## config.mk

```make
export PLATFORM = asap7
export DESIGN_NAME = vid_position_tracker
export DESIGN_NICKNAME = d
export VERILOG_FILES = /design/src/rtl/vid_pkg.sv /design/src/rtl/vid_frame_measure.sv /design/src/rtl/vid_position_tracker.sv
export SDC_FILE = /design/constraint.sdc
export NUM_CORES = 1
export LEC_CHECK = 0
export BUFFER_PORTS_ARGS = -buffer_cell BUFx2_ASAP7_75t_R
export CAP_MARGIN = 20
export CORE_UTILIZATION = 35
export CORNER = BC
export DETAILED_ROUTE_END_ITERATION = 8
export PLACE_DENSITY = 0.65
export SLEW_MARGIN = 20
export SYNTH_ARGS = -nofsm -noshare
export SYNTH_HDL_FRONTEND = slang
export SYNTH_HIERARCHICAL = 1
export SYNTH_MINIMUM_KEEP_SIZE = 0
export SYNTH_SLANG_ARGS = --single-unit
```

## constraint.sdc

```tcl
# times in ps, capacitances in fF
create_clock -name clk -period 263 [get_ports clk]
set_input_delay 13.15 -clock clk [delete_from_list [all_inputs] [get_ports clk]]
set_output_delay 13.15 -clock clk [all_outputs]
set_load 2 [all_outputs]
```

## src/rtl/vid_pkg.sv

```systemverilog
// Shared types and constants for the vid_io position-tracking front end.
// The 1080p active sizes are also used for colour_change row-buffer sizing.
package vid_pkg;

  typedef enum logic [1:0] {
    SEEK   = 2'd0,
    VBLANK = 2'd1,
    ACTIVE = 2'd2,
    HBLANK = 2'd3
  } vid_pos_state_t;

  localparam int VID_DATA_WIDTH = 24;
  localparam int VID_X_WIDTH    = 12;
  localparam int VID_Y_WIDTH    = 11;

  localparam int VID_H_ACTIVE = 1920;
  localparam int VID_V_ACTIVE = 1080;

endpackage

```

## src/rtl/vid_frame_measure.sv

```systemverilog
// vid_frame_measure: captures active width/height per frame and tracks lock / format changes.
// Only compiled when VID_POS_MEASURE_EN is defined (instantiated by vid_position_tracker).
`ifdef VID_POS_MEASURE_EN
module vid_frame_measure
  import vid_pkg::*;
#(
  parameter int X_WIDTH = VID_X_WIDTH,
  parameter int Y_WIDTH = VID_Y_WIDTH
) (
  input  logic               clk,
  input  logic               rst,
  input  logic               i_line_end,
  input  logic               i_frame_end,
  input  logic               i_abort,
  input  logic               i_fmt_err,
  input  logic [X_WIDTH-1:0] i_x,
  input  logic [Y_WIDTH-1:0] i_y,
  output logic [X_WIDTH-1:0] o_width,
  output logic [Y_WIDTH-1:0] o_height,
  output logic               o_locked,
  output logic               o_fmt_change
);
  localparam logic [X_WIDTH-1:0] X_MAX = '1;
  localparam logic [Y_WIDTH-1:0] Y_MAX = '1;

  logic [X_WIDTH-1:0] r_ref_w, r_width, w_line_w;
  logic [Y_WIDTH-1:0] r_height, w_frame_h;
  logic               r_mismatch, r_err, r_prev_good, r_have_prev;
  logic               r_locked, r_fmt_change;
  logic               w_bad, w_same;

  // i_x / i_y are the last pixel's coordinates, so counts are one more (clamped).
  assign w_line_w  = (i_x == X_MAX) ? X_MAX : i_x + X_WIDTH'(1);
  assign w_frame_h = (i_y == Y_MAX) ? Y_MAX : i_y + Y_WIDTH'(1);
  assign w_bad     = r_mismatch | r_err;
  assign w_same    = (r_ref_w == r_width) && (w_frame_h == r_height);

  always_ff @(posedge clk or posedge rst) begin
    if (rst) begin
      r_ref_w      <= '0;
      r_width      <= '0;
      r_height     <= '0;
      r_mismatch   <= 1'b0;
      r_err        <= 1'b0;
      r_prev_good  <= 1'b0;
      r_have_prev  <= 1'b0;
      r_locked     <= 1'b0;
      r_fmt_change <= 1'b0;
    end else begin
      r_fmt_change <= 1'b0;
      if (i_fmt_err)
        r_err <= 1'b1;
      if (i_line_end) begin
        if (i_y == '0)
          r_ref_w <= w_line_w;
        else if (w_line_w != r_ref_w)
          r_mismatch <= 1'b1;
      end
      if (i_abort) begin
        r_locked     <= 1'b0;
        r_fmt_change <= 1'b1;
        r_prev_good  <= 1'b0;
        r_mismatch   <= 1'b0;
        r_err        <= 1'b0;
      end else if (i_frame_end) begin
        r_width      <= r_ref_w;
        r_height     <= w_frame_h;
        r_fmt_change <= w_bad | (r_have_prev & ~w_same);
        r_locked     <= ~w_bad & r_prev_good & w_same;
        r_prev_good  <= ~w_bad;
        r_have_prev  <= 1'b1;
        r_mismatch   <= 1'b0;
        r_err        <= 1'b0;
      end
    end
  end

  assign o_width      = r_width;
  assign o_height     = r_height;
  assign o_locked     = r_locked;
  assign o_fmt_change = r_fmt_change;

endmodule
`endif

```

## src/rtl/vid_position_tracker.sv

```systemverilog
// vid_position_tracker: re-registers the vid_io stream and tags each pixel with x/y and SOL/EOL/SOF.
// Define VID_POS_MEASURE_EN to add per-frame width/height measurement, lock and format-change reporting.
module vid_position_tracker
  import vid_pkg::*;
#(
  parameter int   DATA_WIDTH   = VID_DATA_WIDTH,
  parameter int   X_WIDTH      = VID_X_WIDTH,
  parameter int   Y_WIDTH      = VID_Y_WIDTH,
  parameter logic VSYNC_ACTIVE = 1'b1
) (
  input  logic                  clk,
  input  logic                  rst,
  input  logic [DATA_WIDTH-1:0] i_vid_data,
  input  logic                  i_vid_hsync,
  input  logic                  i_vid_vsync,
  input  logic                  i_vid_VDE,
  output logic [DATA_WIDTH-1:0] o_vid_data,
  output logic                  o_vid_hsync,
  output logic                  o_vid_vsync,
  output logic                  o_vid_VDE,
  output logic [X_WIDTH-1:0]    o_x,
  output logic [Y_WIDTH-1:0]    o_y,
  output logic                  o_sol,
  output logic                  o_eol,
  output logic                  o_sof,
  output logic                  o_locked,
  output logic [X_WIDTH-1:0]    o_width,
  output logic [Y_WIDTH-1:0]    o_height,
  output logic                  o_fmt_change
);
  localparam logic [X_WIDTH-1:0] X_MAX = '1;
  localparam logic [Y_WIDTH-1:0] Y_MAX = '1;

  vid_pos_state_t        r_state, w_state_next;
  logic [DATA_WIDTH-1:0] r_data;
  logic                  r_hsync, r_vsync, r_vde;
  logic [X_WIDTH-1:0]    r_x, w_x_next;
  logic [Y_WIDTH-1:0]    r_y, w_y_next;
  logic                  r_sol, r_eol, r_sof;
  logic                  w_sol_next, w_eol_next, w_sof_next;
  logic                  w_vs_edge, w_vde_rise;

  // r_vsync / r_vde double as the previous-cycle copies for edge detection.
  assign w_vs_edge  = (i_vid_vsync == VSYNC_ACTIVE) && (r_vsync != VSYNC_ACTIVE);
  assign w_vde_rise = i_vid_VDE && !r_vde;

  always_ff @(posedge clk or posedge rst) begin
    if (rst) begin
      r_state <= SEEK;
      r_data  <= '0;
      r_hsync <= 1'b0;
      r_vsync <= 1'b0;
      r_vde   <= 1'b0;
      r_x     <= '0;
      r_y     <= '0;
      r_sol   <= 1'b0;
      r_eol   <= 1'b0;
      r_sof   <= 1'b0;
    end else begin
      r_state <= w_state_next;
      r_data  <= i_vid_data;
      r_hsync <= i_vid_hsync;
      r_vsync <= i_vid_vsync;
      r_vde   <= i_vid_VDE;
      r_x     <= w_x_next;
      r_y     <= w_y_next;
      r_sol   <= w_sol_next;
      r_eol   <= w_eol_next;
      r_sof   <= w_sof_next;
    end
  end

  always_comb begin
    w_state_next = r_state;
    w_x_next     = r_x;
    w_y_next     = r_y;
    w_sol_next   = 1'b0;
    w_eol_next   = 1'b0;
    w_sof_next   = 1'b0;
    case (r_state)
      SEEK: begin
        if (w_vs_edge)
          w_state_next = VBLANK;
      end
      ACTIVE: begin
        if (w_vs_edge) begin
          w_state_next = VBLANK;
        end else if (!i_vid_VDE) begin
          w_state_next = HBLANK;
          w_eol_next   = 1'b1;
        end else if (r_x != X_MAX) begin
          w_x_next = r_x + X_WIDTH'(1);
        end
      end
      default: begin
        // VBLANK / HBLANK: a vsync edge coinciding with a rise closes the frame and opens (0,0).
        if (w_vde_rise) begin
          w_state_next = ACTIVE;
          w_x_next     = '0;
          w_sol_next   = 1'b1;
          if (r_state == VBLANK || w_vs_edge) begin
            w_y_next   = '0;
            w_sof_next = 1'b1;
          end else if (r_y != Y_MAX) begin
            w_y_next = r_y + Y_WIDTH'(1);
          end
        end else if (w_vs_edge) begin
          w_state_next = VBLANK;
        end
      end
    endcase
  end

  assign o_vid_data  = r_data;
  assign o_vid_hsync = r_hsync;
  assign o_vid_vsync = r_vsync;
  assign o_vid_VDE   = r_vde;
  assign o_x         = r_x;
  assign o_y         = r_y;
  assign o_sol       = r_sol;
  assign o_eol       = r_eol;
  assign o_sof       = r_sof;

`ifdef VID_POS_MEASURE_EN
  logic w_line_end, w_frame_end, w_abort, w_fmt_err;

  assign w_line_end  = (r_state == ACTIVE) && !w_vs_edge && !i_vid_VDE;
  assign w_frame_end = (r_state == HBLANK) && w_vs_edge;
  assign w_abort     = (r_state == ACTIVE) && w_vs_edge;
  assign w_fmt_err   = ((r_state == ACTIVE) && !w_vs_edge && i_vid_VDE && (r_x == X_MAX)) ||
                       ((r_state == HBLANK) && !w_vs_edge && w_vde_rise && (r_y == Y_MAX));

  vid_frame_measure #(
    .X_WIDTH (X_WIDTH),
    .Y_WIDTH (Y_WIDTH)
  ) u_measure (
    .clk          (clk),
    .rst          (rst),
    .i_line_end   (w_line_end),
    .i_frame_end  (w_frame_end),
    .i_abort      (w_abort),
    .i_fmt_err    (w_fmt_err),
    .i_x          (r_x),
    .i_y          (r_y),
    .o_width      (o_width),
    .o_height     (o_height),
    .o_locked     (o_locked),
    .o_fmt_change (o_fmt_change)
  );
`else
  logic r_locked;

  always_ff @(posedge clk or posedge rst) begin
    if (rst)
      r_locked <= 1'b0;
    else if (w_vs_edge)
      r_locked <= 1'b1;
  end

  assign o_locked     = r_locked;
  assign o_width      = '0;
  assign o_height     = '0;
  assign o_fmt_change = 1'b0;
`endif

endmodule

```

==> results.yml, run 1 <==
outcome:
  status: "completed"
global_route:
  grt_pass1_vias: 3011
  grt_max_degree: 40
  grt.total_usage: 0.0685
  grt_pass1_wl_um: 1370
  overflow: 0
sta:
  tightest_slew_ps: 111
  worst_hold_slack_ps: 4.68
  fin_crit_sh: 0.810
  finalClockSkew_ps: 6.49
  rsz0062_at_grt: "no"
  tns_ps: 0
  fmax_mhz: 4690
  hold_viol_final: 0
  maxSlewViolCount: 0
  min_period_ps: 213
  max_slew_margin: 0.654
  setup_viol: 0
  setup_ws_ps: 49.9
floorplanning:
  core_area_um2: 106
  dieArea_um2: 153
  ios: 107
  start_util: 0.355
  die_x_um: 12.4
  die_h_um: 12.4
  num_rows: 38
routing:
  num_vias: 3062
  ant_nets: 0
  drt-total-wl_um: 847
  drc: 0
  dr_wl_m4_um: 78
  route.m3.wl_um: 410
  wl_per_cell_um: 1.45
  drtIter0Drc: 50
  viasPerCell: 5.23
  m2_length_um: 302
  dr.pass1.iters: 2
finish:
  antennaDiodeCount: 0
  synthToLayoutAreaGrowth_pct: 47.3
  fillers: 566
  fin_nets: 537
  drive_gt1_frac: 0.448
power:
  p_leak_nw: 24.2
  p_total_uw: 706
  power.share.combinational: 0.328
  p_sw_frac: 0.387
  internal_power_uw: 433
  p_per_area_nw_per_um2: 12800
  netSwitchingPower_uw: 273
  vdd_ir_drop_max_uv: 4360
  sequentialPowerShare: 0.467
  clkPwrFrac: 0.205
worst_setup_path:
  crit_required_ps: 296
  worstSetupPathType: "flip-flop to flip-flop"
  worst_ep_arrival_time_ps: 247
  cp-start-kind: "flip-flop"
  cp-end-kind: "flip-flop"
  path_max_fanout: 11
logic_synthesis:
  netlist_area_um2: 37.5
  synthTopCellsByArea: "DFFASRHQNx1 (57%), INVx1 (6.9%), AO21x1 (6.5%)"
  synth_common_cells: "INVx1 (59), DFFASRHQNx1 (56), AO21x1 (28), BUFx2 (28), OR3x1 (11)"
  ys_warn_count: 32
  synth.yosys.seq_area_share: 0.565
  avgSynthCellArea_um2: 0.143
  synth_most_common_cell: "INVx1"
  async_reset_ff_frac: 1.00
  ys_types: 31
  synth_top_cell_area_share: 0.565
  syn_inst: 263
  synthFlopType: "DFFASRHQNx1"
  ys_ff_latch: 56
  synth_area_leader_cell: "DFFASRHQNx1"
place:
  pre_cts_slack_ps: 57.9
  gp_congestion: 0.515
  io_buffers: 82
  dp_hpwl_um: 559
flow_run:
  drv_cap: 0
cts:
  cts_root_buf: "BUFx2"
  path_clk_slew_ps: 40
  cts_max_path_buffers: 2
  cts_resized: 0
  numCtsBuffers: 5
  cts_setup_buffers: 0
  clk_latency_ps: 46
  cts.sinks: 56
  cts_tree: "built"
  htree_num_levels: 2
  ctsHoldBuffers: 101
worst_hold_path:
  worstHoldPathType: "input pin to flip-flop"
==> final cells by class <==
cell class | count | area (um2) | share of cell area
clock inverters | 3 | 0.277 | 0.00501
clock buffers | 5 | 0.365 | 0.00659
tie cells | 80 | 3.50 | 0.0633
repair buffers | 192 | 14.1 | 0.254
flip-flops and latches | 56 | 21.2 | 0.384
inverters | 60 | 2.65 | 0.0480
multi-input cells | 113 | 11.0 | 0.199
well taps | 76 | 2.22 | 0.0401
==> metrics by stage <==
stage / std cells / utilization / instance area (um2)
6_report: 585 / 0.523 / 55.3
5_1_grt: 585 / 0.523 / 55.3
4_1_cts: 577 / 0.517 / 54.7
3_5_place_dp: 468 / 0.442 / 46.7
3_3_place_gp: 468 / 0.442 / 46.7
2_1_floorplan: 341 / - / 41.0
==> critical path, cell delays in order (launching register included) <==
cell	delay [ps]
DFFASRHQNx1	68
INVx3	15
AND3x1	34
OA211x2	37
AND5x1	32
AO21x1	12
==> flip-flops by register name, indices dropped and copies added (netlist names) <==
| signal | cells |
|---|---|
| o_vid_data | 24 |
| o_x | 12 |
| o_y | 11 |
| r_state | 2 |
| o_eol | 1 |
| o_locked | 1 |
| o_sof | 1 |
| o_sol | 1 |
| o_vid_VDE | 1 |
| o_vid_hsync | 1 |
| o_vid_vsync | 1 |
==> per-layer routing <==
metal / share of wire / up-vias / GRT usage
M7: 0 / - / 0
M6: 0 / 0 / 0
M5: 0.065 / 0 / 0.0304
M4: 0.092 / 62 / 0.0222
M3: 0.48 / 169 / 0.143
M2: 0.36 / 1616 / 0.140
M1: - / 1215 / -
==> power by group through the flow <==
stage | clock [mW] | combinational [mW] | sequential (mW)
CTS | 0.150 | 0.229 | 0.329
finish | 0.145 | 0.231 | 0.329
detailed placement | 0 | 0.196 | 0.336
floorplan | 0 | 0.168 | 0.324
global route | 0.158 | 0.244 | 0.333
global placement | 0 | 0.195 | 0.336
==> logic make-up after synthesis <==
| kind of cell | count (synthesis) | share of synthesized area |
|---|---|---|
| buffers and inverters | 92 | 0.139 |
| AO/OA/AOI/OAI | 57 | 0.153 |
| flip-flops | 56 | 0.565 |
| AND/OR/NAND/NOR | 56 | 0.140 |
| other | 2 | 0.00233 |
==> cells in the final DEF (no fill, tap or decap), types with 3 or more instances in the layout <==
cell         count
AOI21x1          5
AND3x1           7
OR2x2            5
AO21x1          28
OR4x1            3
OAI21x1         10
OR3x1           11
INVx1           59
BUFx2          196
AND2x2           4
TIELOx1         24
AND4x2           3
TIEHIx1         56
NOR2x1           7
OA21x2           9
NAND2x1          7
DFFASRHQNx1     56
==> path summary, 6_finish.rpt <==
| path | slack (ps) | startpoint | depth (start not counted) | to |
|---|---|---|---|---|
| min in group asynchronous | 11 | rst | 4 | o_vid_data[17]$_DFF_PP0_ |
| max | 50 | r_state[0]$_DFFE_PP0P_ | 5 | o_y[4]$_DFFE_PP0P_ |
| min | 5 | i_vid_vsync | 4 | o_vid_vsync$_DFF_PP0_ |
| max in group asynchronous | 176 | rst | 5 | o_vid_hsync$_DFF_PP0_ |
| min reg2reg | 38 | o_locked$_DFFE_PP0P_ | 1 | o_locked$_DFFE_PP0P_ |
| max reg2reg | 50 | r_state[0]$_DFFE_PP0P_ | 5 | o_y[4]$_DFFE_PP0P_ |
Note: power is estimated with default switching activity, not from simulation.
==> inputs of run 2 (changes only) <==
clock period = 200 ps   (was 263 ps; I/O delays follow)
==> results.yml, run 2 (synthesis gave the netlist of run 1 again) <==
outcome:
  status: "completed"
sta:
  tns_ps: 0
  fmax_mhz: 5210
  fin_crit_sh: 0.960
  rsz0062_at_grt: "no"
  maxSlewViolCount: 0
  hold_viol_final: 0
  tightest_slew_ps: 125
  max_slew_margin: 0.608
  setup_viol: 0
  finalClockSkew_ps: 5.11
  min_period_ps: 192
finish:
  synthToLayoutAreaGrowth_pct: 51.5
  final_common_cell: "BUFx2"
  largest_reg_flops: 24
  antennaDiodeCount: 0
  regArea_um2: 21.2
  fillers: 567
  drive_gt1_frac: 0.470
  fin_cells: 602
  fin_nets: 554
  multi_input_area_um2: 11.0
  layout_common_cells: "BUFx2 (196), INVx1 (59), DFFASRHQNx1 (56), TIEHIx1 (56), AO21x1 (27)"
routing:
  drtIter0Drc: 59
  dr.pass1.iters: 2
  dr_wl_m4_um: 83
  drc: 0
  drt-total-wl_um: 839
  ant_nets: 0
  m2_length_um: 293
  num_vias: 3111
  route.m3.wl_um: 407
  wl_per_cell_um: 1.39
  viasPerCell: 5.17
  top_layer: "M5"
worst_setup_path:
  path_max_fanout: 11
  worstSetupPathType: "flip-flop to flip-flop"
  worst_ep_arrival_time_ps: 222
  crit_required_ps: 230
  cp-end-kind: "flip-flop"
  cp-start-kind: "flip-flop"
global_route:
  grt_max_degree: 57
  grt_pass1_vias: 3077
  overflow: 0
  grt.total_usage: 0.0680
  grt_pass1_wl_um: 1370
worst_hold_path:
  worstHoldPathType: "input pin to flip-flop"
place:
  dp_hpwl_um: 547
  gp_congestion: 0.497
  io_buffers: 82
  dp.cells: 486
cts:
  path_clk_slew_ps: 35
  cts_tree: "built"
  cts_root_buf: "BUFx2"
  htree_num_levels: 2
  clk_latency_ps: 44
  cts_max_path_buffers: 2
  numCtsBuffers: 5
  cts.sinks: 56
floorplanning:
  dieArea_um2: 153
  num_rows: 38
  die_x_um: 12.4
  start_util: 0.355
  ios: 107
  die_h_um: 12.4
  core_area_um2: 106
power:
  p_per_area_nw_per_um2: 17400
  p_leak_nw: 26.4
  vdd_ir_drop_max_uv: 6810
flow_run:
  drv_cap: 0
==> run 2: final timing paths <==
check,start,endpoint,slack [ps],depth (start not counted)
setup / recovery,o_y[3]$_DFFE_PP0P_,o_y[0]$_DFFE_PP0P_,8,5
hold / removal,i_vid_vsync,o_vid_vsync$_DFF_PP0_,5,4
setup reg to reg,o_y[3]$_DFFE_PP0P_,o_y[0]$_DFFE_PP0P_,8,5
max in group asynchronous,rst,o_x[5]$_DFFE_PP0P_,158,4
min in group asynchronous,rst,o_vid_data[7]$_DFF_PP0_,12,4
hold reg to reg,o_locked$_DFFE_PP0P_,o_locked$_DFFE_PP0P_,38,1
==> run 2: layout make-up <==
type                    instances  share of cell area
repair buffers                209               0.273
flip-flops and latches         56               0.373
inverters                      60              0.0466
clock buffers                   7              0.0118
clock inverters                 1             0.00128
multi-input cells             113               0.194
tie cells                      80              0.0615
well taps                      76              0.0390
==> run 2: power breakdown <==
part           switching (mW)  total [mW]  internal [mW]  leakage [nW]
sequential             0.0273       0.396          0.369          6.26
combinational           0.197       0.389          0.192          19.6
clock                   0.129       0.207         0.0779         0.538
total                   0.353       0.992          0.639          26.4
==> run 2: timing repair <==
action / 4_1_cts / 5_1_grt
gates resized for setup: 1 / 1
pin swaps: 0 / 0
hold buffers: 101 / 7
setup buffers: 0 / 0
endpoints found under the setup margin: 2 / 8
hold endpoints to repair: 33 / 9
==> run 2: worst max-delay path, stage by stage, from the launching register on <==
cell	delay, ps
DFFASRHQNx1	52
OR4x2	42
OR2x2	23
OAI21x1	28
AND2x2	23
AO21x1	11
==> run 2: metal layers <==
layer | track usage | up-vias
M3 | 0.142 | 191
M2 | 0.139 | 1616
M6 | 0 | 0
M4 | 0.0228 | 55
M1 | - | 1249
M5 | 0.0293 | 0
M7 | 0 | -
==> run 2: through the flow <==
stage / util / power (mW) / area, um2 / setup WS (ps) / hold slack, ps
2_1_floorplan: - / 0.647 / 41.0 / 3.64 / 0.0282
3_3_place_gp: 0.456 / 0.747 / 48.2 / 6.61 / 11.1
3_5_place_dp: 0.456 / 0.748 / 48.2 / 4.62 / 11.1
4_1_cts: 0.533 / 0.997 / 56.4 / 3.54 / -15.1
5_1_grt: 0.538 / 1.03 / 56.9 / 2.29 / 1.31
6_report: 0.538 / 0.992 / 56.9 / 8.09 / 4.62
